==> config.mk <==
export PLATFORM = ihp-sg13g2
export DESIGN_NAME = soma_scheduler
export DESIGN_NICKNAME = d
export VERILOG_FILES = /design/src/rtl/soma_scheduler.sv
export SDC_FILE = /design/constraint.sdc
export NUM_CORES = 1
export LEC_CHECK = 0
export ABC_AREA = 1
export BUFFER_PORTS_ARGS = -buffer_cell sg13g2_buf_1
export CAP_MARGIN = 5
export CORE_MARGIN = 30
export CORE_UTILIZATION = 56
export DETAILED_ROUTE_END_ITERATION = 8
export PLACE_DENSITY = 0.86
export SLEW_MARGIN = 20
export SYNTH_ARGS = -nofsm -noshare
export SYNTH_HDL_FRONTEND = slang
export SYNTH_SLANG_ARGS = --single-unit
==> constraint.sdc <==
create_clock -name clk -period 2.49 [get_ports clk]
set_input_delay 0.498 -clock clk [delete_from_list [all_inputs] [get_ports clk]]
set_output_delay 0.498 -clock clk [all_outputs]
set_load 0.1 [all_outputs]
==> src/rtl/soma_scheduler.sv <==
// soma_scheduler: shares one soma among NUM_REQ requesters with config load,
// round-robin event dispatch, kill handshake and spike source tagging.
module soma_scheduler #(
    parameter int NUM_REQ   = 4,
    parameter int SPIKE_LAT = 2,
    parameter int RST_CYC   = 2,
    localparam int IW = $clog2(NUM_REQ),
    localparam int CW = $clog2(RST_CYC + 1)
) (
    input  logic                 clk,
    input  logic                 rst,
    input  logic                 cfg_valid,
    input  logic [31:0]          cfg_word,
    output logic                 cfg_ready,
    input  logic [NUM_REQ-1:0]   req_valid,
    input  logic [16*NUM_REQ-1:0] req_weight,
    input  logic [16*NUM_REQ-1:0] req_interval,
    output logic [NUM_REQ-1:0]   req_ready,
    input  logic                 kill_req,
    output logic                 soma_rst,
    output logic                 soma_en,
    output logic                 soma_kill,
    output logic [15:0]          soma_weight,
    output logic [31:0]          soma_w_data,
    input  logic [15:0]          soma_spike,
    output logic                 spike_valid,
    output logic [15:0]          spike_data,
    output logic [IW-1:0]        spike_src,
    output logic                 busy
);
    typedef enum logic [2:0] {UNCFG, LOAD, RUN, DRAIN, KILL} state_t;
    state_t               r_state, w_next;
    logic [31:0]          r_cfg, r_wd;
    logic [CW-1:0]        r_cnt;
    logic [IW-1:0]        r_ptr, w_idx;
    logic                 w_any, w_grant, w_exit;
    logic [SPIKE_LAT-1:0] r_tag_v;
    logic [IW-1:0]        r_tag_id [SPIKE_LAT];

    always_comb begin
        w_any = 1'b0;
        w_idx = '0;
        for (int k = 0; k < NUM_REQ; k++) begin
            if (!w_any && req_valid[IW'((int'(r_ptr) + k) % NUM_REQ)]) begin
                w_any = 1'b1;
                w_idx = IW'((int'(r_ptr) + k) % NUM_REQ);
            end
        end
    end

    // kill_req takes priority over any pending request in the same cycle
    assign w_grant     = (r_state == RUN) && !kill_req && w_any;
    assign req_ready   = w_grant ? NUM_REQ'(1) << w_idx : '0;
    assign w_exit      = r_tag_v[SPIKE_LAT-1] && |soma_spike;
    assign cfg_ready   = r_state == UNCFG;
    assign busy        = r_state != UNCFG;
    assign soma_rst    = r_state == LOAD;
    assign soma_kill   = r_state == KILL;
    assign soma_w_data = (r_state == LOAD) ? r_cfg : r_wd;

    always_comb begin
        w_next = r_state;
        case (r_state)
            UNCFG:   if (cfg_valid) w_next = LOAD;
            LOAD:    if (r_cnt == CW'(RST_CYC - 1)) w_next = RUN;
            RUN:     if (kill_req) w_next = DRAIN;
            DRAIN:   if (r_tag_v == '0) w_next = KILL;
            default: w_next = UNCFG;
        endcase
    end

    always_ff @(posedge clk) r_state <= rst ? UNCFG : w_next;

    always_ff @(posedge clk) begin
        if (rst) begin
            r_cfg       <= '0;
            r_wd        <= '0;
            r_cnt       <= '0;
            r_ptr       <= '0;
            r_tag_v     <= '0;
            for (int k = 0; k < SPIKE_LAT; k++) r_tag_id[k] <= '0;
            soma_en     <= 1'b0;
            soma_weight <= '0;
            spike_valid <= 1'b0;
            spike_data  <= '0;
            spike_src   <= '0;
        end else begin
            r_cnt <= (r_state == LOAD) ? r_cnt + 1'b1 : '0;
            if (r_state == UNCFG && cfg_valid) r_cfg <= cfg_word;
            else if (r_state == KILL) r_cfg <= '0;
            soma_en <= w_grant;
            if (w_grant) begin
                soma_weight <= req_weight[16*w_idx +: 16];
                r_wd        <= {r_cfg[31:16], req_interval[16*w_idx +: 16]};
                r_ptr       <= IW'((int'(w_idx) + 1) % NUM_REQ);
            end else if (r_state == LOAD) begin
                r_wd <= r_cfg;
            end
            r_tag_v[0]  <= w_grant;
            r_tag_id[0] <= w_idx;
            for (int k = 1; k < SPIKE_LAT; k++) begin
                r_tag_v[k]  <= r_tag_v[k-1];
                r_tag_id[k] <= r_tag_id[k-1];
            end
            spike_valid <= w_exit;
            if (w_exit) begin
                spike_data <= soma_spike;
                spike_src  <= r_tag_id[SPIKE_LAT-1];
            end
        end
    end
endmodule

# After elaboration in Yosys (flattened, before gate mapping)
# Memory sizes are Yosys's and may differ from the RTL's. A register that Yosys moved wholly into a read port is not among the register bits.
# Index checks and enable logic that the tools add are counted.
# classes
bitwise	3
n_eq_ne	9
n_mux	35
reduce_logical	18
shift	3
n_lt_le_gt_ge	4
addsub	5
# op_table
cell	count
2-to-1 mux 32 bit	4
indexed part select 64 x 7 -> 16 bit	2
< comparator 2 x 4 -> 1 bit (second input constant)	4
OR reduction 16 bit	1
2-to-1 mux 1 bit	15
2-to-1 mux 2 bit	6
2-to-1 mux 3 bit	4
case mux 3 bit (4 select lines)	1
binary-select mux 1 bit (select 2 bit)	4
logical AND 1 bit	7
adder 2 x 1 -> 2 bit (second input constant)	3
== test 3 x 2 -> 1 bit (second input constant)	2
inequality test 2 bit (second input constant)	3
adder 2 bit (second input constant)	2
logical NOT 1 bit	4
2-to-1 mux 4 bit	1
AND reduction 4 bit	1
left shift 1 x 2 -> 4 bit (first input constant)	1
== test 3 x 1 -> 1 bit (second input constant)	1
== test 3 bit (second input constant)	1
logical NOT 3 bit	1
nonzero test 3 bit	1
== test 2 x 1 -> 1 bit (second input constant)	1
logical NOT 2 bit	1
other kinds (5)	6
# word_totals
ramBits	4
output_inout_bits	76
memories	1
input_bits	184
regBits	107
wordCells	88
# memory_table
memory	words	word_bits	read_ports	rd_ports_with_merged_regs	wr	line	source
r_tag_id	2	2	2	1	2	38	logic [IW-1:0] r_tag_id [SPIKE_LAT];

# Depth between registers and ports, before layout
# Gate-level depths: netlist of run 1.
# logic_depth
depth_word	15
ltp_mapped	16
ltp_nobuf	14

# Worst setup path before layout of run 1
# OpenSTA, ideal clock, no wires.
# synth_timing
path_kind	input -> output
from	input req_valid[3]
to	output req_ready[1]
arrival_ns	2.160
t_required_ns	1.992
stages	12
path_buffers	3
setup_slack_ns	-0.168
cell_sequence	nand2_1 > nand2_1 > nor2_2 > nand2_1 > nand2_2 > nand2_1 > nand2_1 > nand2_2 > buf_8 > buf_8 > buf_8 > nor3_1
# synth_via
elab_chain_cells	15
word_cells_on_any_way	29
classes_between	1 x shift; 21 x mux; 7 x reduce/logical
# synth_rtl
item	line	source
from (decl)	15	input logic [NUM_REQ-1:0] req_valid,
binary-select mux 1 bit (select 2 bit)	44	if (!w_any && req_valid[IW'((int'(r_ptr) + k) % NUM_REQ)]) begin
2-to-1 mux 1 bit (implied by the code) (2 in a row)	44	
2-to-1 mux 1 bit	44	
logical NOT 1 bit	44	
logical AND 1 bit	44	
2-to-1 mux 1 bit	44	
logical NOT 1 bit	44	
logical AND 1 bit	44	
2-to-1 mux 1 bit	44	
logical NOT 1 bit	44	
logical AND 1 bit	44	
2-to-1 mux 2 bit or 2-to-1 mux 1 bit (tied branches)	44	
left shift 1 x 2 -> 4 bit or logical AND 1 bit (tied branches)	53, 52	
2-to-1 mux 4 bit *	53	assign req_ready = w_grant ? NUM_REQ'(1) << w_idx : '0;
to (decl)	18	output logic [NUM_REQ-1:0] req_ready,
# Mark *: on every way between the ends. The rest lies on a longest branch, timed or not. The select of a mux whose other input is x is not followed.

# Worst setup path in the final report of run 1
# layout_timing
from	register r_ptr[0]
to	output req_ready[0]
# layout_via
elab_chain_cells	15
word_cells_on_any_way	32
classes_between	3 x add/sub; 1 x shift; 21 x mux; 7 x reduce/logical
# layout_rtl
item	line	source
from (decl)	35	logic [IW-1:0] r_ptr, w_idx;
from (signal assigned)	95	r_ptr <= IW'((int'(w_idx) + 1) % NUM_REQ);
branches (longest 14 deep; another with adder 2 x 1 -> 2 bit)	n/a	
2-to-1 mux 4 bit *	53	
# Mark *: on every way between the ends. The select of a mux whose other input is x is not followed.

==> results of run 1 <==
## sequential cells by signal (all words and copies together) (netlist names)
register,count
spike_data,16
spike_valid,1
r_ptr,2
r_tag_v,2
r_cfg,32
r_tag_id,4
r_cnt,2
soma_weight,16
r_state,3
r_wd,32
spike_src,2
## power groups by stage
| stage | sequential [W] | combinational [W] | clock, W |
|---|---|---|---|
| floorplan | 0.00313 | 0.00225 | 0 |
| global placement | 0.00300 | 0.00295 | 0 |
| detailed placement | 0.00301 | 0.00298 | 0 |
| CTS | 0.00299 | 0.00299 | 0.00147 |
| global route | 0.00301 | 0.00322 | 0.00153 |
| finish | 0.00298 | 0.00298 | 0.00145 |
## per-stage QoR
| step | instance area [µm²] | hold WS, ps | instances | utilization |
|---|---|---|---|---|
| floorplan | 12500 | 242 | 935 | - |
| global placement | 14500 | 250 | 1222 | 0.701 |
| detailed placement | 14500 | 252 | 1222 | 0.701 |
| CTS | 15200 | 248 | 1239 | 0.737 |
| global route | 15200 | 232 | 1239 | 0.737 |
| finish | 15200 | 252 | 1239 | 0.737 |
## worst max-delay path, delay by kind of cell, from the launching register on
family	cells	cell delay (ps)
and+or+nand+nor	7	760
buffers and inverters	4	420
AOI/OAI and AO/OA	1	70
DFF	1	250
## logic make-up (layout without fill, tap and decap cells)
logic type / count (synthesis) / after routing / synth area share
simple gates: 367 / 367 / 0.264
compound gates: 199 / 199 / 0.166
buf+inv: 141 / 445 / 0.0945
flops: 112 / 112 / 0.469
xor+xnor: 2 / 2 / 0.00248
mux: 2 / 2 / 0.00310
other cells: 1 / 112 / 0.000620
## area by class of cell
type	instances	area share
flip-flops and latches	112	0.360
clock buffers	17	0.0492
repair buffers	351	0.173
multi-input cells	570	0.336
tie cells	112	0.0533
inverters	77	0.0282
## layout by cell type (no fill, tap or decap), types with 2 or more instances in the layout
| master | Yosys | final |
|---|---|---|
| a21oi_2 | 15 | 15 |
| nand2_1 | 100 | 100 |
| nor3_2 | 0 | 2 |
| nor3_1 | 19 | 17 |
| inv_1 | 73 | 73 |
| nor2_2 | 15 | 15 |
| buf_1 | 37 | 332 |
| nand3_1 | 86 | 86 |
| a21oi_1 | 58 | 58 |
| nand4_1 | 2 | 2 |
| nand2_2 | 17 | 17 |
| nand2b_1 | 18 | 18 |
| buf_8 | 9 | 5 |
| tiehi | 1 | 112 |
| dfrbpq_1 | 112 | 112 |
| buf_2 | 12 | 15 |
| nor2b_1 | 36 | 36 |
| buf_16 | 0 | 16 |
| nor4_1 | 4 | 4 |
| mux2_1 | 2 | 2 |
| o21ai_1 | 93 | 93 |
| nor2_1 | 69 | 69 |
| inv_2 | 3 | 3 |
| a22oi_1 | 32 | 32 |
## per-layer routing
layer / global-route usage / up-vias / share of wire
Metal1: - / 3532 / -
Metal2: 0.239 / 2811 / 0.49
Metal3: 0.166 / 155 / 0.47
Metal4: 0.00462 / 6 / 0.038
Metal5: 0 / - / 0.0030
## worst max path at each step
stage / start / endpoint / depth (start not counted)
final: r_ptr[0]$_SDFFE_PP0P_ / req_ready[0] / 12
after global routing: r_ptr[0]$_SDFFE_PP0P_ / req_ready[0] / 12
after CTS: r_ptr[0]$_SDFFE_PP0P_ / req_ready[0] / 12
after detailed placement: req_valid[3] / r_wd[9]$_SDFF_PP0_ / 15
after global placement: req_valid[3] / r_wd[7]$_SDFF_PP0_ / 15
after floorplan: r_state[0]$_SDFFE_PP0P_ / r_cfg[19]$_SDFFE_PP0P_ / 10
==> flow_summary_export.csv, run 1 <==
group,metric,value,unit
placed_design,io_buffers,259,
routing,drt_wl_total,31.5,mm
clocking,cts_setup_buffers,0,
routing,wl_metal4,1.19,mm
die,row_count,38,
min_path,worstHoldEndpoint,"r_tag_id[1][0]$_SDFF_PP0_",
global_route,grt_pass1_vias,6701,
setup_path,rr_endpoint,"r_wd[9]$_SDFF_PP0_",
synthesis,synth.distinct_cells,28,
power,p_per_area,486,mW/mm²
min_path,hold_path.class,"reg -> reg",
clocking,clockBufferDepth,2,
routing,drt_pass1_iterations,4,
sta,clock.fmax,434,MHz
synthesis,yosys_warnings,1,
power,intPower,0.00456,W
sta,worst_slew_margin_rel,0.809,
synthesis,synth-seq-area-share,0.469,
power,power.share.clock,0.195,
power,seq_power_share,0.402,
setup_path,cp-start-kind,"flop",
clocking,cts-root-buf,"buf_8",
placed_design,pre_cts_ws,275,ps
sta,fin_crit_sh,0.926,
sta,skew,8.12,ps
min_path,min_path_cells,1,
status,outcome,"finished, violations left",
layout,area_growth,30.2,%
routing,wl_metal3,14.8,mm
power,max-vdd-ir-drop,21000,µV
synthesis,ys.flop_type,"dfrbpq_1",
synthesis,syn_avg_cell_area,14.2,µm²
die,start_util,0.566,
global_route,grt_pass1_wl,47.3,mm
routing,avgRoutedWirePerCell,25.5,µm
setup_path,crit_chain,"buf_2 > inv_4 > nand2_1 > nand2_1 > nand2_1 > inv_1 > a21oi_2 > nand2_2 > nor2_1 > nand2_1 > nor2_1 > buf_8",
synthesis,syn_inst,824,
die,nWellTaps,0,
setup_path,required,1990,ps
clocking,cts_tree,"done",
sta,drv_fanout,1,
sta,finalWorstSetupSlack,184,ps
synthesis,synth.area.top_cells,"dfrbpq_1, o21ai_1, nand3_1",
min_path,min_from,"r_tag_id[0][0]$_SDFF_PP0_",
clocking,clk_latency,300,ps
setup_path,cp_slowest_cell,"dfrbpq_1",
global_route,grt_antenna_before_repair,0,
routing,via_count,6504,
clocking,cts_sinks,112,
job,cap_violations,0,
sta,finalSetupViolations,0,
layout,multi_input_area,0.00512,mm²
power,p_switching,0.00285,W
synthesis,netlist_area,0.0117,mm²
setup_path,crit_arrival,1810,ps
die,ios,260,
power,switching_share,0.384,
setup_path,worstSetupEndpointType,"output port",
die,core_area,0.0207,mm²
clocking,ctsHoldBuffers,0,
power,pwr-share-comb,0.402,
synthesis,synth_commonest_cells,"dfrbpq_1, nand2_1, o21ai_1",
clocking,htree_num_levels,4,
die,dieArea,0.0419,mm²
routing,wl_metal2,15.4,mm
setup_path,crit_top_cell,"nand2_1",
routing,detail-route-antenna-nets,0,
layout,drive_gt1_frac,0.0726,
layout,n_antenna_cell,0,
die,die_x,205,µm
global_route,gr-total-overflow,0,
layout,final-seq-area,0.00549,mm²
clocking,postCtsResizedCells,0,
setup_path,r2r_slack,370,ps
routing,remaining_drc_errors,0,
clocking,path_clk_slew,30,ps
setup_path,ff2ff_path_depth,16,
sta,slew_viol_final,0,
sta,min_period,2310,ps
sta,hold_viol,0,
placed_design,place.detailed.hpwl,27.3,mm
layout,nFillCells,1000,
routing,viasPerCell,5.25,
setup_path,criticalPathCategory,"reg -> out",
die,die_h,205,µm
clocking,tritoncts.num_buffers,17,
power,power_leakage,420,nW
status,violations,"max-fanout violations",
sta,tightest_slew,480,ps
synthesis,synth.most_common_cell,"dfrbpq_1",
global_route,grt_max_degree,17,
placed_design,gp_congestion,0.637,
power,power,0.00741,W
synthesis,ys_seq_elements,112,
synthesis,synth_top_cell_by_area,"dfrbpq_1",
setup_path,path_max_fanout,8,
sta,tns,0,ps
layout,final_nets,1425,
setup_path,max_stage_delay,250,ps
routing,drt_iter0_drc,392,
sta,rsz0062_at_grt,"no",
global_route,track_usage,0.101,
synthesis,yosysTopAreaCellShare,0.469,
setup_path,r2r-start,"r_ptr[0]$_SDFFE_PP0P_",
No activity file was read; power rests on OpenSTA's default activity.
==> inputs of run 2 (changes only) <==
CORE_UTILIZATION = 47   (was 56)
PLACE_DENSITY = 0.76   (was 0.86)
SETUP_SLACK_MARGIN = 0.15   (was default)
clock period = 2 ns   (was 2.49 ns; I/O delays follow)
==> flow_summary_export.csv, run 2 (synthesis gave the netlist of run 1 again) <==
group,metric,value,unit
status,outcome,"finished, violations left",
status,violations,"max-fanout violations",
placed_design,dp_cells,1234,
global_route,gr-total-overflow,0,
clocking,cts-root-buf,"buf_8",
layout,drive_gt1_frac,0.138,
power,p_per_area,605,mW/mm²
sta,slew_viol_final,0,
clocking,path_clk_slew,30,ps
setup_path,path_max_fanout,5,
sta,finalSetupViolations,0,
power,power.share.clock,0.184,
sta,finalWorstSetupSlack,66.8,ps
sta,worst_slew_margin_rel,0.813,
routing,viasPerCell,5.32,
routing,via_count,6874,
power,power,0.00979,W
min_path,hold_path.class,"reg -> reg",
job,cap_violations,0,
clocking,clk_latency,300,ps
setup_path,ff2ff_path_depth,20,
placed_design,io_buffers,259,
power,p_switching,0.00370,W
setup_path,worstSetupEndpointType,"output port",
power,intPower,0.00609,W
global_route,track_usage,0.0930,
layout,final_cell_mix,"buf_1, tiehi, dfrbpq_1",
die,row_count,41,
power,switching_share,0.378,
setup_path,cp-start-kind,"flop",
sta,fin_crit_sh,0.967,
setup_path,criticalPathCategory,"reg -> out",
power,max-vdd-ir-drop,12700,µV
die,dieArea,0.0475,mm²
setup_path,crit_arrival,1530,ps
routing,detail-route-antenna-nets,0,
clocking,htree_num_levels,4,
sta,tns,0,ps
setup_path,endpoint,"req_ready[0]",
placed_design,place.detailed.hpwl,28.3,mm
setup_path,cp-startpoint,"r_ptr[0]$_SDFFE_PP0P_",
sta,min_period,1930,ps
routing,avgRoutedWirePerCell,26.1,µm
clocking,tritoncts.num_buffers,17,
die,die_x,218,µm
global_route,grt_antenna_before_repair,0,
die,core_area,0.0244,mm²
routing,drt_pass1_iterations,5,
global_route,grt_max_degree,17,
setup_path,r2r-start,"r_ptr[0]$_SDFFE_PP0P_",
power,power_leakage,607,nW
die,start_util,0.480,
setup_path,rr_endpoint,"r_ptr[1]$_SDFFE_PP0P_",
die,die_h,218,µm
global_route,grt_pass1_vias,7016,
sta,clock.fmax,517,MHz
setup_path,r2r_slack,70,ps
power,pwr-share-comb,0.436,
die,ios,260,
clocking,cts_sinks,112,
global_route,grt_pass1_wl,49.9,mm
layout,final_nets,1478,
die,nWellTaps,0,
setup_path,cp_slowest_cell,"dfrbpq_2",
layout,area_growth,38.2,%
setup_path,crit_chain,"buf_1 > xor2_1 > nand2_2 > nand3_1 > nand3_1 > nand2_2 > buf_8 > nand2_2 > nor2_2 > buf_8",
sta,hold_viol,0,
placed_design,gp_congestion,0.626,
layout,nFillCells,1267,
layout,final_common_cell,"buf_1",
clocking,cts_tree,"done",
sta,skew,3.02,ps
routing,drt_wl_total,33.8,mm
sta,tightest_slew,470,ps
sta,rsz0062_at_grt,"yes",
setup_path,required,1600,ps
routing,drt_iter0_drc,422,
power,seq_power_share,0.379,
layout,final_cells,1292,
placed_design,pre_cts_ws,38.8,ps
clocking,clockBufferDepth,2,
layout,top_regs,"r_cfg (32), r_wd (32)",
min_path,min_path_cells,1,
setup_path,crit_top_cell,"nand2_2",
layout,n_antenna_cell,0,
sta,drv_fanout,1,
setup_path,max_stage_delay,230,ps
routing,remaining_drc_errors,0,
run 2: area by class of cell:
| type | count | area [µm²] | share of cell area |
|---|---|---|---|
| clock buffers | 17 | 749 | 0.0463 |
| flip-flops and latches | 112 | 5490 | 0.339 |
| repair buffers | 404 | 3470 | 0.215 |
| multi-input cells | 570 | 5220 | 0.323 |
| tie cells | 112 | 813 | 0.0502 |
| inverters | 77 | 432 | 0.0267 |
run 2: repair_timing:
item                       in CTS  in global routing
setup buffers                  25                 16
resized for setup              23                 23
pin swaps                      14                 11
setup endpoints to repair      25                 59
hold buffers                    0                  0
run 2: stage by stage:
step	hold slack (ps)	area [µm²]	utilization
after CTS	244	16000	0.655
final	255	16200	0.663
after global routing	258	16200	0.663
after detailed placement	249	15000	0.614
after floorplan	242	12600	-
after global placement	248	15000	0.614
run 2: worst min-delay path by stage:
stage | from | endpoint | slack (ps)
3_5_place_dp | r_tag_id[0][0]$_SDFF_PP0_ | r_tag_id[1][0]$_SDFF_PP0_ | 250
2_1_floorplan | r_cnt[0]$_SDFF_PP0_ | r_cnt[0]$_SDFF_PP0_ | 240
4_1_cts | r_tag_id[0][0]$_SDFF_PP0_ | r_tag_id[1][0]$_SDFF_PP0_ | 240
3_3_place_gp | r_tag_id[0][0]$_SDFF_PP0_ | r_tag_id[1][0]$_SDFF_PP0_ | 250
5_1_grt | r_tag_id[0][0]$_SDFF_PP0_ | r_tag_id[1][0]$_SDFF_PP0_ | 260
6_report | r_tag_id[0][0]$_SDFF_PP0_ | r_tag_id[1][0]$_SDFF_PP0_ | 260
run 2: worst max-delay path: cells and delay by family, from the launching register on:
kind / cells / cell delay (ps)
and+or+nand+nor: 6 / 510
buffers and inverters: 3 / 310
DFF: 1 / 230
xor gates and xnor gates: 1 / 170
run 2: power by group through the flow:
| stage | combinational, W | sequential (W) | clock (W) |
|---|---|---|---|
| floorplan | 0.00285 | 0.00390 | 0 |
| finish | 0.00427 | 0.00371 | 0.00180 |
| detailed placement | 0.00410 | 0.00374 | 0 |
| global route | 0.00457 | 0.00374 | 0.00191 |
| global placement | 0.00406 | 0.00373 | 0 |
| CTS | 0.00419 | 0.00371 | 0.00183 |
run 2: layer usage:
layer   wire length, µm  track usage  share of wire  vias to the layer above
Metal4             1050     0.000819          0.031                        0
Metal3            15100        0.150           0.45                      195
Metal2            17700        0.230           0.52                     3041
Metal5                0            0              0                        -
Metal1                -            -              -                     3638
